===== config.mk =====
export PLATFORM = asap7
export DESIGN_NAME = fetch_pc_unit
export DESIGN_NICKNAME = d
export VERILOG_FILES = /design/src/rtl/fetch_pc_unit_pkg.sv /design/src/rtl/fetch_pc_unit_addr_check.sv /design/src/rtl/fetch_pc_unit.sv
export SDC_FILE = /design/constraint.sdc
export NUM_CORES = 1
export LEC_CHECK = 0
export BUFFER_PORTS_ARGS = -buffer_cell BUFx2_ASAP7_75t_R
export CAP_MARGIN = 20
export CORE_ASPECT_RATIO = 1.75
export CORE_MARGIN = 1.5
export CORE_UTILIZATION = 40
export CORNER = BC
export DETAILED_ROUTE_END_ITERATION = 12
export PLACE_DENSITY = 0.74
export SKIP_CTS_REPAIR_TIMING = 1
export SKIP_LAST_GASP = 1
export SYNTH_ARGS = -nofsm -noshare
export SYNTH_HDL_FRONTEND = slang
export SYNTH_SLANG_ARGS = --single-unit

===== constraint.sdc =====
# times in ps, capacitances in fF
create_clock -name clk -period 340 [get_ports clk]
set_clock_uncertainty 5 [all_clocks]
set_input_delay 51 -clock clk [delete_from_list [all_inputs] [get_ports clk]]
set_output_delay 51 -clock clk [all_outputs]
set_load 1 [all_outputs]

===== src/rtl/fetch_pc_unit_pkg.sv =====
// Shared constants for the F-stage PC unit: reset/handler addresses,
// instruction-memory window, exception codes and the next-PC select encoding.
package fetch_pc_unit_pkg;

    localparam logic [31:0] RESET_PC    = 32'h0000_3000;
    localparam logic [31:0] EXC_HANDLER = 32'h0000_4180;
    localparam logic [31:0] IM_BASE     = 32'h0000_3000;
    localparam int          IM_WORDS    = 4096;

    // Exception codes, shared with CP0 and the later pipeline stages
    localparam logic [4:0] EXC_NONE = 5'd0;
    localparam logic [4:0] EXC_ADEL = 5'd4;

    // Next-PC source, listed from highest to lowest priority
    typedef enum logic [2:0] {
        NPC_EXC  = 3'd0,
        NPC_ERET = 3'd1,
        NPC_HOLD = 3'd2,
        NPC_BR   = 3'd3,
        NPC_SEQ  = 3'd4
    } npc_sel_e;

endpackage


===== src/rtl/fetch_pc_unit_addr_check.sv =====
// fetch_addr_check: alignment and range check of a word fetch/load address.
// An out-of-window or misaligned address is flagged, and the memory address
// is clamped to the window base so memory is always read in range.
module fetch_addr_check
    import fetch_pc_unit_pkg::*;
#(
    parameter logic [31:0] BASE  = IM_BASE,
    parameter int          WORDS = IM_WORDS
) (
    input  logic [31:0] addr_i,
    output logic        addr_err_o,
    output logic [31:0] im_addr_o
);

    // 33-bit limit so a window ending exactly at 2^32 does not wrap
    localparam logic [32:0] LIMIT = {1'b0, BASE} + (33'(WORDS) << 2);

    logic misaligned;
    logic below;
    logic above;

    assign misaligned = (addr_i[1:0] != 2'b00);
    assign below      = (addr_i < BASE);
    assign above      = ({1'b0, addr_i} >= LIMIT);

    // Flag the error and steer memory to a safe address when flagged
    always_comb begin
        addr_err_o = misaligned | below | above;
        im_addr_o  = addr_err_o ? BASE : addr_i;
    end

endmodule


===== src/rtl/fetch_pc_unit.sv =====
// fetch_pc_unit: F-stage program counter of the 5-stage MIPS pipeline.
// Selects next PC (exception > eret > stall > branch > sequential), drives the
// instruction-memory address and flags AdEL / delay-slot status for F/D.
// Optional macro FETCH_PERF_EN adds fetch_cnt / stall_cnt performance counters.
module fetch_pc_unit
    import fetch_pc_unit_pkg::*;
#(
    parameter logic [31:0] P_RESET_PC    = RESET_PC,
    parameter logic [31:0] P_EXC_HANDLER = EXC_HANDLER,
    parameter logic [31:0] P_IM_BASE     = IM_BASE,
    parameter int          P_IM_WORDS    = IM_WORDS
) (
    input  logic        clk,
    input  logic        reset,
    input  logic        stall,
    input  logic        br_taken,
    input  logic [31:0] br_target,
    input  logic        d_is_branch,
    input  logic        req,
    input  logic        eret,
    input  logic [31:0] epc,
    output logic [31:0] pc,
    output logic [31:0] im_pc,
    output logic [4:0]  f_exc_code,
    output logic        f_kill,
`ifdef FETCH_PERF_EN
    output logic [31:0] fetch_cnt,
    output logic [31:0] stall_cnt,
`endif
    output logic        f_bd
);

    npc_sel_e    sel;
    logic [31:0] pc_q, pc_d;
    logic        redirect_q, redirect_d;
    logic        addr_err;

    // Resolve the next-PC source by priority
    always_comb begin
        if (req)           sel = NPC_EXC;
        else if (eret)     sel = NPC_ERET;
        else if (stall)    sel = NPC_HOLD;
        else if (br_taken) sel = NPC_BR;
        else               sel = NPC_SEQ;
    end

    // Next PC and redirect flag; redirect stays set across stalls so the first
    // word actually fetched after a flush is never treated as a delay slot
    always_comb begin
        pc_d       = pc_q;
        redirect_d = redirect_q;
        case (sel)
            NPC_EXC:  begin pc_d = P_EXC_HANDLER; redirect_d = 1'b1; end
            NPC_ERET: begin pc_d = epc;           redirect_d = 1'b1; end
            NPC_HOLD: begin pc_d = pc_q;          redirect_d = redirect_q; end
            NPC_BR:   begin pc_d = br_target;     redirect_d = 1'b0; end
            default:  begin pc_d = pc_q + 32'd4;  redirect_d = 1'b0; end
        endcase
    end

    // PC and redirect state
    always_ff @(posedge clk or posedge reset) begin
        if (reset) begin
            pc_q       <= P_RESET_PC;
            redirect_q <= 1'b1;
        end else begin
            pc_q       <= pc_d;
            redirect_q <= redirect_d;
        end
    end

    fetch_addr_check #(
        .BASE  (P_IM_BASE),
        .WORDS (P_IM_WORDS)
    ) u_addr_check (
        .addr_i     (pc_q),
        .addr_err_o (addr_err),
        .im_addr_o  (im_pc)
    );

    assign pc         = pc_q;
    assign f_exc_code = addr_err ? EXC_ADEL : EXC_NONE;
    assign f_kill     = addr_err;
    assign f_bd       = d_is_branch & ~redirect_q;

`ifdef FETCH_PERF_EN
    logic [31:0] fetch_cnt_q, stall_cnt_q;

    // Count fetch-advancing edges and pure stall edges (both wrap)
    always_ff @(posedge clk or posedge reset) begin
        if (reset) begin
            fetch_cnt_q <= 32'd0;
            stall_cnt_q <= 32'd0;
        end else begin
            if (sel != NPC_HOLD) fetch_cnt_q <= fetch_cnt_q + 32'd1;
            else                 stall_cnt_q <= stall_cnt_q + 32'd1;
        end
    end

    assign fetch_cnt = fetch_cnt_q;
    assign stall_cnt = stall_cnt_q;
`endif

endmodule


# Word level (Yosys, flattened, before mapping)
# Cells that the tools add are included.
# word_totals
inputBits	71
register_bits	33
output_inout_bits	71
elab_cells	23
# op_classes
muxes	8
n_lt_le_gt_ge	2
add_sub_neg	1
reduce_logical	3
bitwise_logic	4
n_eq_ne	3
# ops
cell	n
32-bit case mux with 4 select lines	1
32-bit by 3-bit adder with 32-bit output (second input constant)	1
32-bit by 15-bit greater-or-equal comparator with 1-bit output (second input constant)	1
32-bit by 14-bit < comparator with 1-bit output (second input constant)	1
32-bit 2-to-1 mux	1
3-bit 2-to-1 mux	5
3-bit by 2-bit == test with 1-bit output (second input constant)	2
3-bit by 1-bit == test with 1-bit output (second input constant)	1
3-bit zero test	1
1-bit bitwise OR	2
1-bit case mux with 2 select lines	1
2-bit nonzero test	1
2-bit OR reduction	1
1-bit bitwise AND	1
1-bit NOT	1

# Logic depth before layout (Yosys ltp)
# Gate-level depths: netlist of the first run.
# depth
depth_word	7
mapped_depth	7
depth_no_buf	5

# Hierarchy
# From an unflattened synthesis of the first run, not the netlist that was laid out.
# unflattened
hier_cells	367
hier_area_um2	43.682
# modules_own_cells
module	area_each_um2	n_inst	seq_area_each_um2	cells_per_inst
fetch_pc_unit	39.249	1	12.510	318
fetch_addr_check	4.432	1	0.000	49

# Worst setup path before layout of the first run
# No wires, ideal clock.
# synth_path
kind	register -> output
startpoint	register pc_q[25] (netlist: pc[25])
endpoint	output im_pc[10]
path_slack_ps	113.3
path_stages_with_launch	7
t_arrival_ps	170.7
required_time_ps	284.0
n_path_buf	2
cell_sequence	DFFASRHQNx1 BUFx2 AND4x1 AND5x1 OA21x2 BUFx2 AND3x1
# synth_via
elab_chain_cells	4
# synth_rtl
item	line	source
from (decl)	fetch_pc_unit.sv:34	logic [31:0] pc_q, pc_d;
from (signal assigned)	fetch_pc_unit.sv:67	pc_q <= pc_d;
32-bit by 14-bit < comparator with 1-bit output	fetch_pc_unit_addr_check.sv:23	assign below = (addr_i < BASE);
1-bit bitwise OR	fetch_pc_unit_addr_check.sv:28	addr_err_o = misaligned | below | above;
1-bit bitwise OR *	fetch_pc_unit_addr_check.sv:28	
32-bit 2-to-1 mux *	fetch_pc_unit_addr_check.sv:29	im_addr_o = addr_err_o ? BASE : addr_i;
to (decl)	fetch_pc_unit.sv:23	output logic [31:0] im_pc,
# Every way passes the cells marked *; elsewhere a longest branch is shown, timed or not.

# Worst setup path in the final report of the first run
# layout_path
startpoint	register pc_q[25] (netlist: pc[25])
endpoint	output im_pc[13]
# The elaborated chain is that of the path after synthesis.

==> impl_metrics.json, run 1 <==
{
  "tns_ps": 0,
  "drt-total-wl_um": 1300,
  "syn_avg_cell_area_um2": 0.117,
  "synth-seq-cells": 33,
  "n_antenna_cell": 0,
  "cp_slowest_stage_delay_ps": 64,
  "nFillCells": 611,
  "async_reset_ff_frac": 1.00,
  "finalCritPeriodShare": 0.894,
  "avgRoutedWirePerCell_um": 2.13,
  "syn_inst": 378,
  "nets": 582,
  "setup_viol": 0,
  "drive_above_1_share": 0.374,
  "cts_tree": "built",
  "final-hold-violation-count": 0,
  "hpwl_um": 1080,
  "detail-route-antenna-nets": 0,
  "cp_slowest_cell": "DFFASRHQNx1",
  "final_common_cell": "BUFx2",
  "grt_pass1_wl_um": 1990,
  "drt-initial-drc-count": 95,
  "finalWeightedCongestion": 0.523,
  "rsz0062_at_grt": "false",
  "yosys.area.top_type_share": 0.284,
  "grt_pass1_vias": 3931,
  "cap_violations": 0,
  "via_per_inst": 6.80,
  "maxSlewHeadroom": 0.608,
  "grt-ovfl-total": 0,
  "clockBufferDepth": 2,
  "clkTransAtPathRegs_ps": 15,
  "die-area_um2": 185,
  "clkSinkCount": 33,
  "num_vias": 4154,
  "status": "finished clean",
  "start_util": 0.414,
  "synth_top_area_cell": "DFFASRHQNx1",
  "critical_path_class": "register to primary output",
  "synth_area_um2": 44.1,
  "root_buffer": "BUFx4",
  "crit_fanout": 12,
  "ir_drop_uv": 1740,
  "crit_required_ps": 284,
  "stdcell_area_um2": 55.3,
  "power.density_mw_per_mm2": 7150,
  "synthDistinctLibCells": 35,
  "coreArea_um2": 106,
  "min_path_type": "input port to register",
  "yosysWarningCount": 1,
  "cts_buffers": 5,
  "final_cells": 611,
  "critPathLaunchType": "register",
  "first_pass_iters": 4,
  "r2r_slack_ps": 81,
  "worstMarginPinSlew_ps": 125,
  "layout_common_cells": "BUFx2 (119), INVx1 (52), AO21x1 (39), DFFASRHQNx1 (33), TIEHIx1 (33)",
  "post-route-min-period_ps": 304,
  "grt_max_degree": 22,
  "fp.dieH_um": 16.9,
  "synthTopCellsByArea": "DFFASRHQNx1 (28%), AO21x1 (7.7%), BUFx2 (7.6%)",
  "synth-seq-area-share": 0.284,
  "ios": 142,
  "crit_chain": "AND4x1, AND5x1, OA21x2, NAND2x1, OR2x2, BUFx2",
  "dp_cells": 604,
  "place_area_um2": 54.6,
  "grt_usage": 0.0828,
  "cp_data_arrival_time_ps": 248,
  "die_w_um": 10.9,
  "ctsHtreeMaxLevel": 2,
  "endpoint_kind": "primary output",
  "max_clock_freq_mhz": 3290,
  "clock_latency_ps": 42,
  "drc": 0,
  "drv_slew": 0,
  "p_leak_nw": 26.5,
  "timing.hold.ws_ps": 18.0,
  "area_growth_pct": 25.5,
  "row_count": 50,
  "synthFlopType": "DFFASRHQNx1",
  "portBuffers": 118
}
-- cell usage after synthesis (3+ instances only) --
cell type,count
OR4x1,11
NOR2x1,11
NAND2x1,17
OAI22x1,3
AND3x1,16
AO21x1,39
OA211x2,14
AOI22x1,6
AND4x1,4
AOI21x1,8
AO221x1,9
INVx1,52
OR3x1,11
NOR3x1,4
OR2x2,9
AND5x1,3
OA21x2,20
DFFASRHQNx1,33
BUFx2,46
AND2x2,15
AO32x1,10
OR5x1,4
AO22x1,5
OAI21x1,14
-- registers in the layout, summed over array words and instances (netlist names) --
signal	cells
pc	32
redirect_q	1
-- kinds of logic (layout without fill, tap and decap cells) --
family | count (synthesis) | count (layout) | synth area share
buffers and inverters | 100 | 179 | 0.133
AO/OA/AOI/OAI | 135 | 135 | 0.350
AND/OR/NAND/NOR | 108 | 108 | 0.232
other | 2 | 56 | 0.00198
flip-flops | 33 | 33 | 0.284
-- worst paths after layout --
check,start,to,cells after the start
max in group asynchronous,reset,pc[27],3
min,br_target[4],pc[4],3
max,pc[25],im_pc[13],6
max reg2reg,pc[2],pc[27],5
min in group asynchronous,reset,pc[14],2
min reg2reg,redirect_q,redirect_q,1
-- power by group --
part           internal (mW)  leakage [nW]  total [mW]  switching [mW]
combinational         0.0723          22.3       0.149          0.0768
sequential             0.123          3.65       0.144          0.0215
clock                 0.0521         0.576       0.102          0.0497
total                  0.247          26.5       0.395           0.148
-- critical path, delay by kind of cell, from the launching register on --
kind / cells / cell delay (ps)
AND/OR/NAND/NOR: 4 / 97
flip-flops: 1 / 64
AO/OA/AOI/OAI: 1 / 31
buffers and inverters: 1 / 13
-- through the flow --
stage | utilization | total power [mW] | worst slack, ps
floorplan | - | 0.254 | 113
global placement | 0.513 | 0.294 | 79.0
detailed placement | 0.513 | 0.296 | 75.1
CTS | 0.520 | 0.395 | 36.8
global route | 0.520 | 0.409 | 30.5
finish | 0.520 | 0.395 | 36.0
-- final cells by class --
type / count / area (um2) / share of cell area
clock buffer: 7 / 0.758 / 0.0137
inverter: 52 / 2.27 / 0.0411
multi-input combinational: 243 / 25.6 / 0.463
sequential: 33 / 12.5 / 0.226
tap: 100 / 2.92 / 0.0527
tie: 56 / 2.45 / 0.0443
timing repair buffer: 120 / 8.78 / 0.159
-- metal layers --
layer / vias to the layer above / wire length, um / global-route usage
M4: 77 / 159 / 0.0331
M1: 1538 / - / -
M6: 0 / 0 / 0
M5: 0 / 77 / 0.0348
M2: 2173 / 411 / 0.157
M3: 366 / 651 / 0.177
M7: - / 0 / 0
(Power assumes the default switching activity.)
==> inputs of run 2 (changes only) <==
- MAX_ROUTING_LAYER: default -> M5
==> run 2 against run 1 <==
Compared with the run above:
- cell count unchanged
- sequential power about the same
- combinational power about the same
- total power about the same
- count of clock-buffer cells in the layout unchanged
- global-route usage up 2.6 points
- largest cell class unchanged
==> impl_metrics.json, run 2 (same netlist as run 1, synthesis figures left out) <==
{
  "tns_ps": 0,
  "clkTransAtPathRegs_ps": 15,
  "first_pass_iters": 4,
  "p_leak_nw": 26.5,
  "fp.dieH_um": 16.9,
  "min_path_type": "input port to register",
  "cp_data_arrival_time_ps": 247,
  "status": "finished clean",
  "cpLargestDelayFamily": "simple AND/OR/NAND/NOR gates",
  "final-hold-violation-count": 0,
  "clockBufferDepth": 2,
  "clkSinkCount": 33,
  "via_per_inst": 6.65,
  "intPower_uw": 247,
  "row_count": 50,
  "avgRoutedWirePerCell_um": 2.13,
  "power_frac_seq": 0.365,
  "ctsHtreeMaxLevel": 2,
  "coreArea_um2": 106,
  "drc": 0,
  "critical_path_class": "register to primary output",
  "die-area_um2": 185,
  "nets": 582,
  "hpwl_um": 1070,
  "grt_usage": 0.109,
  "final_cells": 611,
  "cap_violations": 0,
  "post-route-min-period_ps": 303,
  "layout_setup_ws_ps": 37.2,
  "critPathLaunchType": "register",
  "finalWeightedCongestion": 0.563,
  "final_common_cell": "BUFx2",
  "die_w_um": 10.9,
  "p_total_uw": 396,
  "crit_required_ps": 284,
  "ios": 142,
  "endpoint_kind": "primary output",
  "detail-route-antenna-nets": 0,
  "num_vias": 4066,
  "area_growth_pct": 25.5,
  "drt-total-wl_um": 1300,
  "max_clock_freq_mhz": 3300,
  "dp_worst_setup_slack_ps": 75.1,
  "pwr-share-comb": 0.377,
  "power_frac_clock": 0.258,
  "routedLengthm2_um": 447,
  "path_buf_inv": 1,
  "final_util": 0.520,
  "finalCritPeriodShare": 0.890,
  "start_util": 0.414,
  "rr_startpoint": "pc[2]",
  "dp_cells": 604,
  "crit_fanout": 12,
  "crit_chain": "AND4x1, AND5x1, OA21x2, NAND2x1, OR2x2, BUFx2",
  "grt_pass1_vias": 3970,
  "cp_slowest_cell": "DFFASRHQNx1",
  "maxSlewHeadroom": 0.610,
  "grt_pass1_wl_um": 1990,
  "rsz0062_at_grt": "false",
  "grt-ovfl-total": 0,
  "ir_drop_uv": 1670,
  "stdcell_area_um2": 55.3,
  "root_buffer": "BUFx4",
  "worstMarginPinSlew_ps": 125,
  "drv_slew": 0,
  "cp_slowest_stage_delay_ps": 64,
  "holdCritStartpoint": "br_target[4]",
  "route.m3.wl_um": 629,
  "clock_latency_ps": 42,
  "power.density_mw_per_mm2": 7150,
  "cts_buffers": 5,
  "cts_tree": "built",
  "grt_max_degree": 22,
  "n_antenna_cell": 0,
  "startpoint": "pc[25]",
  "largest_reg_flops": 32,
  "r2r_slack_ps": 80,
  "switching_share": 0.375,
  "setup_viol": 0,
  "power_switching_uw": 148,
  "layout_common_cells": "BUFx2 (119), INVx1 (52), AO21x1 (39), DFFASRHQNx1 (33), TIEHIx1 (33)",
  "portBuffers": 118,
  "drive_above_1_share": 0.374,
  "timing.hold.ws_ps": 18.4,
  "place_area_um2": 54.6,
  "drt-initial-drc-count": 96,
  "wl_m4_um": 125
}
## run 2: cell counts in the layout (fill, tap and decap cells not counted)
Identical to the previous run, type by type.
## run 2: area by class of cell
class	instances	area (um2)
fillers	638	51.1
well taps	100	2.92
flip-flops and latches	33	12.5
repair buffers	120	8.78
clock buffers	7	0.758
inverters	52	2.27
tie cells	56	2.45
multi-input cells	243	25.6
## run 2: worst min-delay path: cells and delay by family
family                 cells  cell delay (ps)
AO/OA/AOI/OAI              2               15
buffers and inverters      1               11
## run 2: final timing paths
path / end / cells past startpoint
setup / recovery: im_pc[13] / 6
hold / removal: pc[4] / 3
setup reg to reg: pc[27] / 5
hold reg to reg: redirect_q / 1
max in group asynchronous: pc[19] / 3
min in group asynchronous: pc[14] / 2
## run 2: power by group through the flow
| stage | registers [mW] | logic [mW] | clock network [mW] |
|---|---|---|---|
| 6_report | 0.145 | 0.149 | 0.102 |
| 5_1_grt | 0.146 | 0.157 | 0.107 |
| 4_1_cts | 0.144 | 0.149 | 0.101 |
| 3_5_place_dp | 0.147 | 0.149 | 0 |
| 3_3_place_gp | 0.146 | 0.148 | 0 |
| 2_1_floorplan | 0.141 | 0.112 | 0 |
## run 2: metal layers
| layer | GRT usage | part of all wire | vias to the layer above |
|---|---|---|---|
| M5 | 0.0447 | 0.077 | 0 |
| M4 | 0.0233 | 0.096 | 79 |
| M1 | - | - | 1538 |
| M6 | - | 0 | 0 |
| M3 | 0.174 | 0.48 | 309 |
| M2 | 0.165 | 0.34 | 2140 |
| M7 | - | 0 | - |
